This design was run with a modified .lib file in place of the original IHP SG13G2 PDK's. Gate delays, capacitances and power were changed (see the excerpt below), so these are not the results of the original IHP SG13G2. The PDK's .lef, .gds and wire RC files are unchanged.

==> config.mk <==
export PLATFORM = ihp-sg13g2
export DESIGN_NAME = boxmuller_trig_sequencer
export DESIGN_NICKNAME = d
export VERILOG_FILES = /design/src/rtl/boxmuller_pkg.sv /design/src/rtl/boxmuller_out_reg.sv /design/src/rtl/boxmuller_trig_sequencer.sv
export SDC_FILE = /design/constraint.sdc
export NUM_CORES = 1
export LEC_CHECK = 0
export ABC_AREA = 1
export CORE_MARGIN = 20
export CORE_UTILIZATION = 55
export DETAILED_ROUTE_END_ITERATION = 7
export DONT_BUFFER_PORTS = 1
export HOLD_SLACK_MARGIN = 0.12
export LIB_FILES = /design/modified/sg13g2_stdcell_typ_1p20V_25C.lib
export PLACE_DENSITY = 0.77
export SLEW_MARGIN = 20
export SYNTH_ARGS = -nofsm -noshare
export SYNTH_HDL_FRONTEND = slang
export SYNTH_HIERARCHICAL = 1
export SYNTH_SLANG_ARGS = --single-unit
==> constraint.sdc <==
create_clock -name clk -period 1.5 [get_ports clk]
set_input_delay 0.225 -clock clk [delete_from_list [all_inputs] [get_ports clk]]
set_output_delay 0.225 -clock clk [all_outputs]
set_load 0.1 [all_outputs]
==> src/rtl/boxmuller_pkg.sv <==
// Shared types and constants for the Box-Muller trig sequencer.
package boxmuller_pkg;

    typedef enum logic [1:0] {
        IDLE      = 2'd0,
        CLEAR     = 2'd1,
        WAIT_DONE = 2'd2
    } state_t;

    // Uniform sample field layout as seen by the trig unit address bus
    localparam int COS_IDX_MSB = 31;
    localparam int COS_IDX_LSB = 22;
    localparam int SIN_IDX_MSB = 15;
    localparam int SIN_IDX_LSB = 6;
    localparam int FRAC_W      = 6;

    localparam int TRIG_W = 16;

endpackage

==> src/rtl/boxmuller_out_reg.sv <==
// One-deep valid/ready holding register for a sin/cos pair.
// A load in the same cycle as a drain replaces the pair and keeps valid high.
import boxmuller_pkg::*;

module boxmuller_out_reg (
    input  logic              clk,
    input  logic              rst,
    input  logic              i_load,
    input  logic [TRIG_W-1:0] i_sin,
    input  logic [TRIG_W-1:0] i_cos,
    input  logic              i_ready,
    output logic              o_valid,
    output logic [TRIG_W-1:0] o_sin,
    output logic [TRIG_W-1:0] o_cos
);

    always_ff @(posedge clk or posedge rst) begin
        if (rst) begin
            o_valid <= 1'b0;
            o_sin   <= '0;
            o_cos   <= '0;
        end else if (i_load) begin
            o_valid <= 1'b1;
            o_sin   <= i_sin;
            o_cos   <= i_cos;
        end else if (i_ready) begin
            o_valid <= 1'b0;
        end
    end

endmodule

==> src/rtl/boxmuller_trig_sequencer.sv <==
// Feeds uniform samples to the trig lookup unit one at a time, owning its clear,
// and captures each sin/cos result into a valid/ready output register.
import boxmuller_pkg::*;

module boxmuller_trig_sequencer #(
    parameter int CLEAR_CYCLES = 3,
    parameter int TIMEOUT      = 64,
    parameter int CNT_W        = 16
) (
    input  logic              clk,
    input  logic              reset,
    input  logic              u_valid,
    input  logic [31:0]       u_data,
    output logic              u_ready,
    output logic [31:0]       trig_address,
    output logic              trig_clear,
    input  logic              trig_done,
    input  logic [TRIG_W-1:0] trig_sin,
    input  logic [TRIG_W-1:0] trig_cos,
    output logic              out_valid,
    input  logic              out_ready,
    output logic [TRIG_W-1:0] out_sin,
    output logic [TRIG_W-1:0] out_cos,
    output logic              busy,
    output logic              timeout_err,
    input  logic              clr_err,
    output logic [CNT_W-1:0]  sample_count
);

    state_t     r_state;
    logic [3:0] r_clr_cnt;
    logic [7:0] r_to_cnt;
    logic       w_can_load;
    logic       w_load;

    assign w_can_load = !out_valid || out_ready;
    assign w_load     = (r_state == WAIT_DONE) && trig_done && w_can_load;
    assign busy       = (r_state != IDLE);

    always_ff @(posedge clk or posedge reset) begin
        if (reset) begin
            r_state      <= IDLE;
            r_clr_cnt    <= '0;
            r_to_cnt     <= '0;
            u_ready      <= 1'b1;
            trig_address <= '0;
            trig_clear   <= 1'b1;
            timeout_err  <= 1'b0;
            sample_count <= '0;
        end else begin
            // A timeout below overrides this clear in the same cycle
            if (clr_err)
                timeout_err <= 1'b0;
            case (r_state)
                IDLE: begin
                    u_ready    <= 1'b1;
                    trig_clear <= 1'b1;
                    if (u_valid && u_ready) begin
                        trig_address <= u_data;
                        r_clr_cnt    <= 4'(CLEAR_CYCLES - 1);
                        u_ready      <= 1'b0;
                        r_state      <= CLEAR;
                    end
                end
                CLEAR: begin
                    if (r_clr_cnt == 4'd0) begin
                        trig_clear <= 1'b0;
                        r_to_cnt   <= '0;
                        r_state    <= WAIT_DONE;
                    end else begin
                        r_clr_cnt <= r_clr_cnt - 4'd1;
                    end
                end
                WAIT_DONE: begin
                    // Done is sticky in the unit, so a full output just stalls here
                    if (trig_done) begin
                        if (w_can_load) begin
                            sample_count <= sample_count + CNT_W'(1);
                            trig_clear   <= 1'b1;
                            u_ready      <= 1'b1;
                            r_state      <= IDLE;
                        end
                    end else if (r_to_cnt == 8'(TIMEOUT - 1)) begin
                        timeout_err <= 1'b1;
                        trig_clear  <= 1'b1;
                        u_ready     <= 1'b1;
                        r_state     <= IDLE;
                    end else begin
                        r_to_cnt <= r_to_cnt + 8'd1;
                    end
                end
                default: begin
                    trig_clear <= 1'b1;
                    u_ready    <= 1'b1;
                    r_state    <= IDLE;
                end
            endcase
        end
    end

    boxmuller_out_reg u_out_reg (
        .clk     (clk),
        .rst     (reset),
        .i_load  (w_load),
        .i_sin   (trig_sin),
        .i_cos   (trig_cos),
        .i_ready (out_ready),
        .o_valid (out_valid),
        .o_sin   (out_sin),
        .o_cos   (out_cos)
    );

endmodule

==> ihp-sg13g2_excerpts/config.mk <==
# Some lines of ihp-sg13g2/config.mk
# The design's config.mk overrides what is set with ?=.
export DONT_USE_CELLS += \
sg13g2_lgcp_1 \
sg13g2_sighold \
sg13g2_slgcp_1 \
sg13g2_dfrbp_2
export IO_PLACER_V ?= Metal2
export IO_PLACER_H ?= Metal3
export MIN_ROUTING_LAYER    ?= Metal2
export MAX_ROUTING_LAYER    ?= Metal5
==> ihp-sg13g2_excerpts/tech.lef <==
# Some lines of ihp-sg13g2/lef/sg13g2_tech.lef
LAYER Metal2
  TYPE ROUTING ;
  DIRECTION VERTICAL ;
  PITCH 0.48 ;
  WIDTH 0.20 ;
END Metal2
LAYER Metal3
  TYPE ROUTING ;
  DIRECTION HORIZONTAL ;
  PITCH 0.42 ;
  WIDTH 0.20 ;
END Metal3
LAYER Metal4
  TYPE ROUTING ;
  DIRECTION VERTICAL ;
  PITCH 0.48 ;
  WIDTH 0.20 ;
END Metal4
LAYER Metal5
  TYPE ROUTING ;
  DIRECTION HORIZONTAL ;
  PITCH 0.42 ;
  WIDTH 0.20 ;
END Metal5
# Some lines of ihp-sg13g2/lef/sg13g2_stdcell.lef
SITE CoreSite
  CLASS CORE ;
  SIZE 0.48 BY 3.78 ;
END CoreSite
==> ihp-sg13g2_excerpts/setRC.tcl <==
# Some lines of ihp-sg13g2/setRC.tcl
# Resistance in kohm and capacitance in pF, per um of wire. Final timing uses extracted values instead.
set_layer_rc -layer Metal2 -resistance 2.53519E-03 -capacitance 1.69121E-04
set_layer_rc -layer Metal3 -resistance 1.54329E-03 -capacitance 1.82832E-04
set_layer_rc -layer Metal4 -resistance 6.31424E-04 -capacitance 1.66454E-04
set_layer_rc -layer Metal5 -resistance 6.84051E-04 -capacitance 8.57431E-05
set_wire_rc -signal -resistance 2.07259E-03 -capacitance 1.73072E-04
set_wire_rc -clock -resistance 2.48603E-03 -capacitance 1.44812E-04
==> ihp-sg13g2_excerpts/modified/cells.lib <==
/* modified .lib: these are not the original PDK's values */
/* Excerpt of the modified library that the flow read. It holds, for a selection of cell families,
   the type with the most total area after synthesis of run 1. Some cells of the worst setup path
   after layout of run 1 are included. Some of that path's arcs have their delay table, with only
   the index points near the path's slews and loads. Where several tables fit an arc's edges, the
   slowest sets its delay; tables that set no delay on this path are left out. Further tables are
   examples, with their first few index points only. Other cells, attributes and tables are omitted.
   */
/* /design/modified/sg13g2_stdcell_typ_1p20V_25C.lib (modified) */
library (sg13g2_stdcell_typ_1p20V_25C) {
  delay_model : table_lookup;
  capacitive_load_unit (1,pf);
  leakage_power_unit : "1pW";
  time_unit : "1ns";
  voltage_unit : "1V";
  nom_voltage : 1.2;
  power_lut_template (POWER_7x7ds1) {
    variable_1 : input_transition_time;
    variable_2 : total_output_net_capacitance;
  }
  lu_table_template (TIMING_DELAY_7x7ds1) {
    variable_1 : input_net_transition;
    variable_2 : total_output_net_capacitance;
  }
  power_lut_template (passive_POWER_7x1ds1) {
    variable_1 : input_transition_time;
  }
  cell (sg13g2_a21oi_1) {
    area : 9.072;
    cell_leakage_power : 193.466;
    pin (Y) {
      direction : "output";
      function : "!((A1*A2)+B1)";
      timing () {
        related_pin : "A1";
        timing_sense : negative_unate;
        timing_type : combinational;
        cell_rise (TIMING_DELAY_7x7ds1) {
          index_1 ("0.0186, 0.0966");
          index_2 ("0.001, 0.0234");
          values ( \
            "0.03659, 0.139388", \
            "0.0566653, 0.164706" \
          );
        }
      }
    }
    pin (A1) {
      direction : "input";
      capacitance : 0.00295364;
    }
    pin (A2) {
      direction : "input";
      capacitance : 0.0029885;
    }
    pin (B1) {
      direction : "input";
      capacitance : 0.00282072;
    }
  }
  cell (sg13g2_and2_1) {
    area : 9.072;
    cell_leakage_power : 169.26;
    pin (X) {
      direction : "output";
      function : "(A*B)";
      timing () {
        related_pin : "A";
        timing_sense : positive_unate;
        timing_type : combinational;
        cell_rise (TIMING_DELAY_7x7ds1) {
          index_1 ("0.0186, 0.0966, 0.174");
          index_2 ("0.001, 0.0234");
          values ( \
            "0.0716013, 0.145889", \
            "0.106366, 0.181705", \
            "0.12918, 0.205411" \
          );
        }
      }
    }
    pin (A) {
      direction : "input";
      capacitance : 0.0032799;
    }
    pin (B) {
      direction : "input";
      capacitance : 0.00327159;
    }
  }
  cell (sg13g2_buf_2) {
    area : 9.072;
    pin (X) {
      direction : "output";
      function : "A";
      timing () {
        related_pin : "A";
        timing_sense : positive_unate;
        timing_type : combinational;
        cell_rise (TIMING_DELAY_7x7ds1) {
          index_1 ("0.174, 0.3294");
          index_2 ("0.001, 0.0468, 0.078");
          values ( \
            "0.0894771, 0.144726, 0.178002", \
            "0.116122, 0.174585, 0.207319" \
          );
        }
      }
    }
    pin (A) {
      direction : "input";
      capacitance : 0.00267165;
    }
  }
  cell (sg13g2_buf_8) {
    area : 23.5872;
    cell_leakage_power : 1406.16;
    pin (X) {
      direction : "output";
      function : "A";
    }
    pin (A) {
      direction : "input";
      capacitance : 0.0087371;
    }
  }
  cell (sg13g2_dfrbpq_1) {
    area : 48.9888;
    cell_leakage_power : 546.252;
    pin (Q) {
      direction : "output";
      function : "IQ";
      timing () {
        related_pin : "CLK";
        timing_sense : non_unate;
        timing_type : rising_edge;
        cell_fall (TIMING_DELAY_7x7ds1) {
          index_1 ("0.0186, 0.0966");
          index_2 ("0.001, 0.0234");
          values ( \
            "0.131142, 0.17775", \
            "0.16311, 0.209825" \
          );
        }
      }
    }
    pin (CLK) {
      direction : "input";
      capacitance : 0.0025758;
      internal_power () {
        rise_power (passive_POWER_7x1ds1) {
          index_1 ("0.0186, 0.0966");
          values ( \
            "0.0101631, 0.00980766" \
          );
        }
      }
    }
    pin (D) {
      direction : "input";
      capacitance : 0.00132025;
    }
    pin (RESET_B) {
      direction : "input";
      capacitance : 0.00473059;
    }
    ff (IQ,IQN) {
      clear : "RESET_B'";
      clocked_on : "CLK";
      next_state : "D";
    }
  }
  cell (sg13g2_inv_1) {
    area : 5.4432;
    cell_leakage_power : 98.285;
    pin (Y) {
      direction : "output";
      function : "!(A)";
    }
    pin (A) {
      direction : "input";
      capacitance : 0.00312552;
    }
  }
  cell (sg13g2_inv_2) {
    area : 7.2576;
    pin (Y) {
      direction : "output";
      function : "!(A)";
      timing () {
        related_pin : "A";
        timing_sense : negative_unate;
        timing_type : combinational;
        cell_rise (TIMING_DELAY_7x7ds1) {
          index_1 ("0.0186, 0.0966, 0.174");
          index_2 ("0.001, 0.0468");
          values ( \
            "0.0185971, 0.0876742", \
            "0.03501, 0.131785", \
            "0.0429796, 0.166509" \
          );
        }
      }
    }
    pin (A) {
      direction : "input";
      capacitance : 0.00618562;
    }
  }
  cell (sg13g2_mux2_1) {
    area : 18.144;
    cell_leakage_power : 307.924;
    pin (X) {
      direction : "output";
      function : "(!S*A0)+(S*A1)";
      timing () {
        related_pin : "A0";
        timing_sense : positive_unate;
        timing_type : combinational;
        cell_rise (TIMING_DELAY_7x7ds1) {
          index_1 ("0.0186, 0.0966, 0.174");
          index_2 ("0.001, 0.0234, 0.039");
          values ( \
            "0.0909821, 0.172309, 0.223429", \
            "0.13188, 0.213591, 0.264821", \
            "0.159711, 0.24245, 0.293845" \
          );
        }
      }
      internal_power () {
        related_pin : "S";
        rise_power (POWER_7x7ds1) {
          index_1 ("0.0186, 0.0966, 0.174");
          index_2 ("0.001, 0.0234, 0.039");
          values ( \
            "0.0056276, 0.00586357, 0.00588062", \
            "0.00557097, 0.00579497, 0.00583118", \
            "0.00555162, 0.00573173, 0.00576992" \
          );
        }
      }
    }
    pin (A0) {
      direction : "input";
      capacitance : 0.00339227;
    }
    pin (A1) {
      direction : "input";
      capacitance : 0.00351922;
    }
    pin (S) {
      direction : "input";
      capacitance : 0.00616138;
    }
  }
  cell (sg13g2_nand2_1) {
    area : 7.2576;
    cell_leakage_power : 90.1826;
    pin (Y) {
      direction : "output";
      function : "!(A*B)";
    }
    pin (A) {
      direction : "input";
      capacitance : 0.0031168;
    }
    pin (B) {
      direction : "input";
      capacitance : 0.00321637;
    }
  }
  cell (sg13g2_nand3_1) {
    area : 9.072;
    pin (Y) {
      direction : "output";
      function : "!(A*B*C)";
      timing () {
        related_pin : "A";
        timing_sense : negative_unate;
        timing_type : combinational;
        cell_fall (TIMING_DELAY_7x7ds1) {
          index_1 ("0.0186, 0.0966");
          index_2 ("0.001, 0.0234");
          values ( \
            "0.038658, 0.158614", \
            "0.0610901, 0.191031" \
          );
        }
      }
    }
    pin (A) {
      direction : "input";
      capacitance : 0.00311015;
    }
    pin (B) {
      direction : "input";
      capacitance : 0.00325025;
    }
    pin (C) {
      direction : "input";
      capacitance : 0.0032175;
    }
  }
  cell (sg13g2_nor2_1) {
    area : 7.2576;
    cell_leakage_power : 156.725;
    pin (Y) {
      direction : "output";
      function : "!(A+B)";
      timing () {
        related_pin : "B";
        timing_sense : negative_unate;
        timing_type : combinational;
        cell_rise (TIMING_DELAY_7x7ds1) {
          index_1 ("0.0186, 0.0966, 0.174");
          index_2 ("0.001, 0.0234");
          values ( \
            "0.0411147, 0.194745", \
            "0.0676492, 0.235698", \
            "0.0819821, 0.274281" \
          );
        }
      }
    }
    pin (A) {
      direction : "input";
      capacitance : 0.00370963;
    }
    pin (B) {
      direction : "input";
      capacitance : 0.00356125;
    }
  }
  cell (sg13g2_o21ai_1) {
    area : 9.072;
    cell_leakage_power : 216.554;
    pin (Y) {
      direction : "output";
      function : "!((A1+A2)*B1)";
      timing () {
        related_pin : "B1";
        timing_sense : negative_unate;
        timing_type : combinational;
        when : "(!A1 * A2)";
        cell_rise (TIMING_DELAY_7x7ds1) {
          index_1 ("0.0186, 0.0966, 0.174");
          index_2 ("0.001, 0.0234");
          values ( \
            "0.0191342, 0.07582", \
            "0.0364942, 0.107497", \
            "0.045634, 0.133918" \
          );
        }
      }
      internal_power () {
        related_pin : "B1";
        rise_power (POWER_7x7ds1) {
          index_1 ("0.0186, 0.0966, 0.174");
          index_2 ("0.001, 0.0234");
          values ( \
            "0.00115651, 0.00150723", \
            "0.00105178, 0.00134604", \
            "0.00115304, 0.00124726" \
          );
        }
      }
    }
    pin (A1) {
      direction : "input";
      capacitance : 0.00350641;
    }
    pin (A2) {
      direction : "input";
      capacitance : 0.00347422;
    }
    pin (B1) {
      direction : "input";
      capacitance : 0.00333802;
    }
  }
  cell (sg13g2_xnor2_1) {
    area : 14.5152;
    cell_leakage_power : 327.209;
    pin (Y) {
      direction : "output";
      function : "!(A^B)";
      timing () {
        related_pin : "A";
        timing_sense : non_unate;
        timing_type : combinational;
        cell_rise (TIMING_DELAY_7x7ds1) {
          index_1 ("0.0186, 0.0966, 0.174");
          index_2 ("0.001, 0.0234");
          values ( \
            "0.0500444, 0.171502", \
            "0.0753828, 0.201096", \
            "0.0911234, 0.226658" \
          );
        }
      }
    }
    pin (A) {
      direction : "input";
      capacitance : 0.0062964;
    }
    pin (B) {
      direction : "input";
      capacitance : 0.00569891;
    }
  }
}
Results with the modified .lib:
Cells and area after synthesis of run 1, for the excerpt's cell types.
Cells by type: dfrbpq_1 (number 98, area of all instances 4800.9 µm²); mux2_1 (number 32, area of all instances 580.6 µm²); o21ai_1 (number 51, area of all instances 462.7 µm²); nand2_1 (number 55, area of all instances 399.2 µm²); inv_1 (number 66, area of all instances 359.3 µm²); xnor2_1 (number 12, area of all instances 174.2 µm²); buf_8 (number 5, area of all instances 117.9 µm²); a21oi_1 (number 12, area of all instances 108.9 µm²); nand3_1 (number 9, area of all instances 81.6 µm²); nor2_1 (number 8, area of all instances 58.1 µm²); inv_2 (number 3, area of all instances 21.8 µm²); buf_2 (number 2, area of all instances 18.1 µm²); and2_1 (number 1, area of all instances 9.1 µm²); other types (10) (number 29, area of all instances 344.7 µm²); all cells (number 383, area of all instances 7537.0 µm²).

Worst setup path after layout of run 1, arc by arc. Loads are pin plus wire capacitance. Wire resistance can move a delay away from a plain table lookup.

Kind: register to register. Clock arrival at the launching flip-flop: 0.2417 ns.

Arcs: dfrbpq_1 (pins CLK -> Q, transitions rise -> fall, wire delay to the input 0.0000 ns, slew at the input 0.0260 ns, load 0.0149 pF, arc delay 0.1630 ns); inv_2 (pins A -> Y, transitions fall -> rise, wire delay to the input 0.0001 ns, slew at the input 0.0457 ns, load 0.0074 pF, arc delay 0.0352 ns); nand3_1 (pins A -> Y, transitions rise -> fall, wire delay to the input 0.0000 ns, slew at the input 0.0277 ns, load 0.0083 pF, arc delay 0.0807 ns); nor2_1 (pins B -> Y, transitions fall -> rise, wire delay to the input 0.0001 ns, slew at the input 0.0814 ns, load 0.0182 pF, arc delay 0.1892 ns); buf_2 (pins A -> X, transitions rise -> rise, wire delay to the input 0.0004 ns, slew at the input 0.1957 ns, load 0.0385 pF, arc delay 0.1382 ns); buf_1 (pins A -> X, transitions rise -> rise, wire delay to the input 0.0013 ns, slew at the input 0.0689 ns, load 0.0416 pF, arc delay 0.1427 ns); buf_1 (pins A -> X, transitions rise -> rise, wire delay to the input 0.0001 ns, slew at the input 0.1327 ns, load 0.0374 pF, arc delay 0.1506 ns); buf_1 (pins A -> X, transitions rise -> rise, wire delay to the input 0.0003 ns, slew at the input 0.1201 ns, load 0.0360 pF, arc delay 0.1450 ns); nand2_1 (pins A -> Y, transitions rise -> fall, wire delay to the input 0.0001 ns, slew at the input 0.1157 ns, load 0.0065 pF, arc delay 0.0749 ns); o21ai_1 (pins B1 -> Y, transitions fall -> rise, wire delay to the input 0.0001 ns, slew at the input 0.0554 ns, load 0.0042 pF, arc delay 0.0364 ns).

Arrival time: 1.4004 ns. Required time: 1.6327 ns. Slack: 0.2323 ns.

Results with the modified .lib:
==> results of run 1 <==
## routing by layer
| layer | routed length [um] | vias up | GRT usage [%] |
|---|---|---|---|
| Metal1 | - | 1559 | - |
| Metal2 | 8290 | 1567 | 22.3 |
| Metal3 | 8040 | 96 | 14.4 |
| Metal4 | 546 | 0 | 0.263 |
| Metal5 | 0 | - | 0 |
## how the worst max path moves through the flow
stage                               end  cells past startpoint  slack (ns)         from
floorplan                  r_clr_cnt[0]                      1        0.03        reset
global placement       sample_count[15]                      9        0.27    trig_done
detailed placement   u_out_reg/o_cos[9]                      8        0.26    trig_done
CTS                         r_to_cnt[4]                     10        0.26  r_to_cnt[0]
global route           sample_count[15]                     10        0.11   r_state[0]
finish              u_out_reg/o_sin[14]                      9        0.23   r_state[0]
## cell families (layout without fill, tap and decap cells)
logic type	Yosys count	in the layout	share of synthesized area (%)
buffers and inverters	81	216	7.85
DFF	98	98	63.7
AOI/OAI and AO/OA	63	63	7.58
and+or+nand+nor	95	95	10.5
muxes	32	32	7.70
xor gates and xnor gates	14	14	2.70
## worst max-delay path, cell delays in order (launching register included)
cell	delay, ns
dfrbpq_1	0.16
inv_2	0.04
nand3_1	0.08
nor2_1	0.19
buf_2	0.14
buf_1	0.14
buf_1	0.15
buf_1	0.15
nand2_1	0.07
o21ai_1	0.04
## Yosys cell counts
cell type	n
nor2b_2	2
buf_16	1
nor2_1	8
and2_1	1
nand4_1	7
mux2_1	32
nor2_2	3
nand3_1	9
dfrbpq_1	98
xor2_1	2
o21ai_1	51
buf_1	4
buf_8	5
buf_2	2
inv_1	66
xnor2_1	12
a21oi_1	12
nor2b_1	1
nor3_2	1
nand2b_1	3
nand2_1	55
inv_2	3
nand2_2	5
## metrics by stage
stage                     std cells  utilization (%)  total power, uW  instance area [um2]  hold WS, ns
after floorplan                 383                -             8970                 7540        0.215
after global placement          422             58.2             9360                 7700        0.226
after detailed placement        422             58.2             9440                 7700        0.233
after CTS                       514             69.7            10800                 9210        0.120
after global routing            518             70.2            11200                 9280        0.123
final                           518             70.2            10800                 9280        0.133
## power by group
part	total, uW	switching (uW)	internal, uW
Clock	1260	637	625
Sequential	7950	3390	4560
Combinational	1610	1120	486
Total	10800	5150	5670
## final cells by class
| cell class | count | area, um2 |
|---|---|---|
| clock buffers | 31 | 519 |
| fillers | 535 | 3950 |
| inverters | 69 | 381 |
| multi-input cells | 204 | 2140 |
| flip-flops and latches | 98 | 4800 |
| repair buffers | 116 | 1430 |
## timing repair
| action | in CTS | in global routing |
|---|---|---|
| hold buffers | 61 | 4 |
| hold endpoints to repair | 61 | 4 |
| endpoints found under the setup margin | 0 | 0 |
## flip-flops by register name, indices dropped and copies added (netlist names)
name,flops
trig_address,32
u_out_reg/o_cos,16
u_out_reg/o_valid,1
r_clr_cnt,4
trig_clear,1
r_state,2
u_ready,1
sample_count,16
r_to_cnt,8
u_out_reg/o_sin,16
timeout_err,1
==> metrics, run 1 <==
Ys Warns=4; row cnt=30; DR vias=roughly 3,200; pin count of the biggest net entering global routing=17; reg-to-reg slack, setup=0.23 ns; Ant. Diodes=0; failing checks=fanout limit; Synth area leaders=dfrbpq_1 64%, mux2_1 7.7%, o21ai_1 6.1%; pre-CTS WS=0.258 ns; max-fanout violation count=1; initial antenna violation count=0; RSZ-0062 raised after global routing=no; DR iter-0 viols=224; final worst path period share=84.5%; Initial DRT Pass Iterations=4; GRT overflow=0; Avg Inst Size Synth=roughly 20 um2; WHS Path Cells=3; GRT Util Overall=9.00%; vias in the first global route=3,154; VDD IR max=roughly 21 mV; Final Worst Setup Slack=0.232 ns; Initial Util=57.0%; hold crit path type=primary input to flop; worst-skew pair later-pin latency=between 0.2 and 0.25 ns; Setup TNS Final=0 ns; Max-Slew Margin vs Limit=about 80%; Clock Skew=0.00317 ns; critical path class=flop to flop; WL/cell=32.6 um; Startpoint Class=flop; PwrDens=1170 nW/um2; Yosys top cell by area=dfrbpq_1; Root Buffer=buf_4; global-route wire length before repair=24,200 um; Synthesized Nets=453; Longest Clk Path Bufs=2; full die area=24,700 um2; commonest non-fill, non-tap cell in the layout=dfrbpq_1; H-Tree Level Count=4; post-synthesis cell area=7540 um2; Port Buf Inserts=0; final wirelength=16,900 um; CTS Buf Count=17; outcome=finished, violations left; synthesized flop and latch total=98; # IOs=155; hold endpoint=timeout_err; Die Y=157 um; Final setup viols=0; clock transition at the registers of the reported paths=0.03 ns; Critical Path RT=1.63 ns; Final Critical Period=between 1 and 1.5 ns; Max-Cap Viols=0; FF-to-FF path depth=9; core region area=13,200 um2; CP Max Fanout=8; most frequent cells in the layout=98 x dfrbpq_1, 66 x inv_1, 65 x dlygate4sd3_1; Area Overhead vs Synth=23.1%; floorplan die width=approximately 160 um; post-synthesis cell type count=23; Setup Buffers After CTS=0; fmax=around 0.8 GHz; routability cong.=0.593; DP HPWL=11,200 um; ANT nets after route=0; Hold Crit Start=trig_done; crit path DAT=approximately 1.4 ns; nets@finish=576; Final Hold Vio Count=0; post-synth top area share=roughly 64%; Critical Path End Type=flop; Post-Synthesis Cells=383; worst reg2reg path startpoint=r_state[0]; Well Taps=0; share of cells above drive strength 1=8.88%; worst slew pin tran=0.453 ns; TritonCTS clock tree=built; Sink Count=98; drt drc=0; Final Max Tran Viols=0; sequential element share of the synthesized area=63.7%; # resized after CTS=0; FF-to-FF End=u_out_reg/o_sin[14]; Avg Vias per Cell=between 6 and 7; Leakage=0.476 uW
(Power assumes the default switching activity.)
==> run 2, diff against run 1 <==
==> constraint.sdc (replaced) <==
create_clock -name clk -period 1.05 [get_ports clk]
set_input_delay 0.1575 -clock clk [delete_from_list [all_inputs] [get_ports clk]]
set_output_delay 0.1575 -clock clk [all_outputs]
set_load 0.1 [all_outputs]
Results with the modified .lib:
==> metrics, run 2 (same netlist as run 1, synthesis figures left out) <==
outcome=finished, violations left; failing checks=fanout limit, setup timing; DP HPWL=11,500 um (+3.0%); RSZ-0062 raised after global routing=yes; Max-Cap Viols=0 (unchanged); most frequent cells in the layout=132 x buf_1, 87 x dfrbpq_1, 69 x dlygate4sd3_1; full die area=24,700 um2 (unchanged); Root Buffer=buf_4; TritonCTS clock tree=built; Area Overhead vs Synth=36.7%; commonest non-fill, non-tap cell in the layout=buf_1; nets@finish=686 (+19%); DR iter-0 viols=220 (-1.8%); Crit path buffers/inverters=2 (-3); final wirelength=18,500 um (+9.6%); pre-CTS WS=-0.0707 ns (-0.329 ns); pin count of the biggest net entering global routing=17 (unchanged); core region area=13,200 um2 (unchanged); initial antenna violation count=0 (unchanged); Post-Layout Cell Count=628 (+21%); PwrDens=1580 nW/um2 (+35%); GRT Util Overall=10.1% (+1.1 points); GRT overflow=0 (unchanged); area taken by multi-input logic gates=2160 um2 (+0.93%); reg-to-reg slack, setup=-0.01 ns (-0.25 ns); CTS Buf Count=17 (unchanged); share of cells above drive strength 1=14.6% (+5.8 points); Final Critical Period=1.06 ns (-0.205 ns); Final Worst Setup Slack=-0.0128 ns (-0.245 ns); critical path class=flop to flop; worst-skew pair later-pin latency=0.26 ns (+0.02 ns); Sink Count=98 (unchanged); clock transition at the registers of the reported paths=0.03 ns (about the same); final worst path period share=101% (+17 points); worst reg2reg path startpoint=r_to_cnt[0]; row cnt=30 (unchanged); Port Buf Inserts=0 (unchanged); filler instances=462 (-14%); FF-to-FF End=trig_clear; Leakage=0.423 uW (-11%); CP max stage delay=0.18 ns (about the same); register area=4820 um2 (+0.42%); routability cong.=0.591 (-0.40%); floorplan die width=157 um (unchanged); Util after Layout=77.9% (+7.8 points); drt drc=0 (unchanged); global-route wire length before repair=26,900 um (+11%); VDD IR max=22.3 mV (+5.7%); Longest Clk Path Bufs=2 (unchanged); WL/cell=29.4 um (-9.6%); Well Taps=0 (unchanged); critical path's top delay family=simple AND/OR/NAND/NOR gates; fmax=0.941 GHz (+19%); H-Tree Level Count=4 (unchanged); Final Max Tran Viols=0 (unchanged); CP Max Fanout=3 (-5); DR vias=3,585 (+11%); max-fanout violation count=1 (unchanged); Worst path slowest cell=nor2b_2; Final Hold Vio Count=0 (unchanged); Post-Place Cells=515 (+22%); PnR Total Power=16,300 uW (+50%); Max-Slew Margin vs Limit=84.5% (+2.6 points); vias in the first global route=3,567 (+13%); max reg flops=32 (unchanged); Avg Vias per Cell=5.71 (-8.2%); Largest Register=trig_address; Die Y=157 um (unchanged); Initial DRT Pass Iterations=4 (unchanged); crit path DAT=1.21 ns (-0.19 ns); hold crit path type=primary input to async pin; Ant. Diodes=0 (unchanged); FF-to-FF path depth=10 (+1); worst slew pin tran=0.389 ns (-0.0647 ns); ANT nets after route=0 (unchanged); Clock Skew=0.0130 ns (+0.00980 ns); Critical Path Most Common Cell=nand2_2; Initial Util=57.0% (unchanged); Startpoint Class=flop; crit path cell chain=nand2_2 > nor3_2 > nand2_2 > inv_2 > nand2_2 > o21ai_1 > nor2b_2 > nand2_1 > inv_1 > o21ai_1; # IOs=155 (unchanged); Critical Path End Type=flop; Critical Path RT=1.20 ns (-0.43 ns); Final setup viols=2 (+2)
[run 2: cell count changes in the layout (fill, tap and decap cells not counted), sizes merged]
cell,change
buf,+106
dlygate4sd3,+4
[run 2: worst max-delay path by stage]
stage | startpoint | end | cells past startpoint
after global routing | sample_count[1] | sample_count[15] | 10
after detailed placement | r_state[0] | sample_count[15] | 10
final | r_to_cnt[0] | trig_clear | 10
after global placement | r_state[0] | sample_count[15] | 10
after CTS | sample_count[2] | sample_count[15] | 10
after floorplan | sample_count[2] | sample_count[15] | 9
[run 2: metal layers]
metal | part of all wire (%) | wire (um) | GRT usage (%)
Metal2 | 55 | 10200 | 26.9
Metal3 | 41 | 7590 | 14.5
Metal4 | 3.7 | 690 | 0.320
Metal5 | 0.092 | 17 | 0
[run 2: layout make-up]
| type | instances | area share [%] |
|---|---|---|
| Clock buffer | 31 | 5.04 |
| Sequential cell | 98 | 46.8 |
| Timing Repair Buffer | 226 | 23.3 |
| Multi-Input combinational cell | 204 | 21.0 |
| Inverter | 69 | 3.87 |
[run 2: power breakdown]
part | internal [uW] | switching [uW]
sequential | 6530 | 559
combinational | 1110 | 6220
clock | 894 | 938
total | 8540 | 7720
[run 2: metrics by stage]
step	cell area (um2)	hold WS, ns	setup TNS, ns
finish	10300	0.131	-0.0225
global route	10300	0.129	-0.751
CTS	10100	0.125	-0.00656
detailed placement	8460	0.224	-0.370
global placement	8460	0.222	-0.0301
floorplan	7590	0.215	-0.500
[run 2: repair_timing]
action                                  in CTS  in global routing
setup buffers                                3                 10
hold buffers                                69                  0
endpoints found under the hold margin       70                  0
pin swaps                                    0                  7
endpoints found under the setup margin      12                 30
resized for setup                            5                 19
[run 2: worst register-to-register path, delay by kind of cell (launching register included)]
family | cells | stage delay [ns]
AO/OA/AOI/OAI | 2 | 0.15
flip-flops | 1 | 0.16
AND/OR/NAND/NOR | 6 | 0.58
buffers and inverters | 2 | 0.08
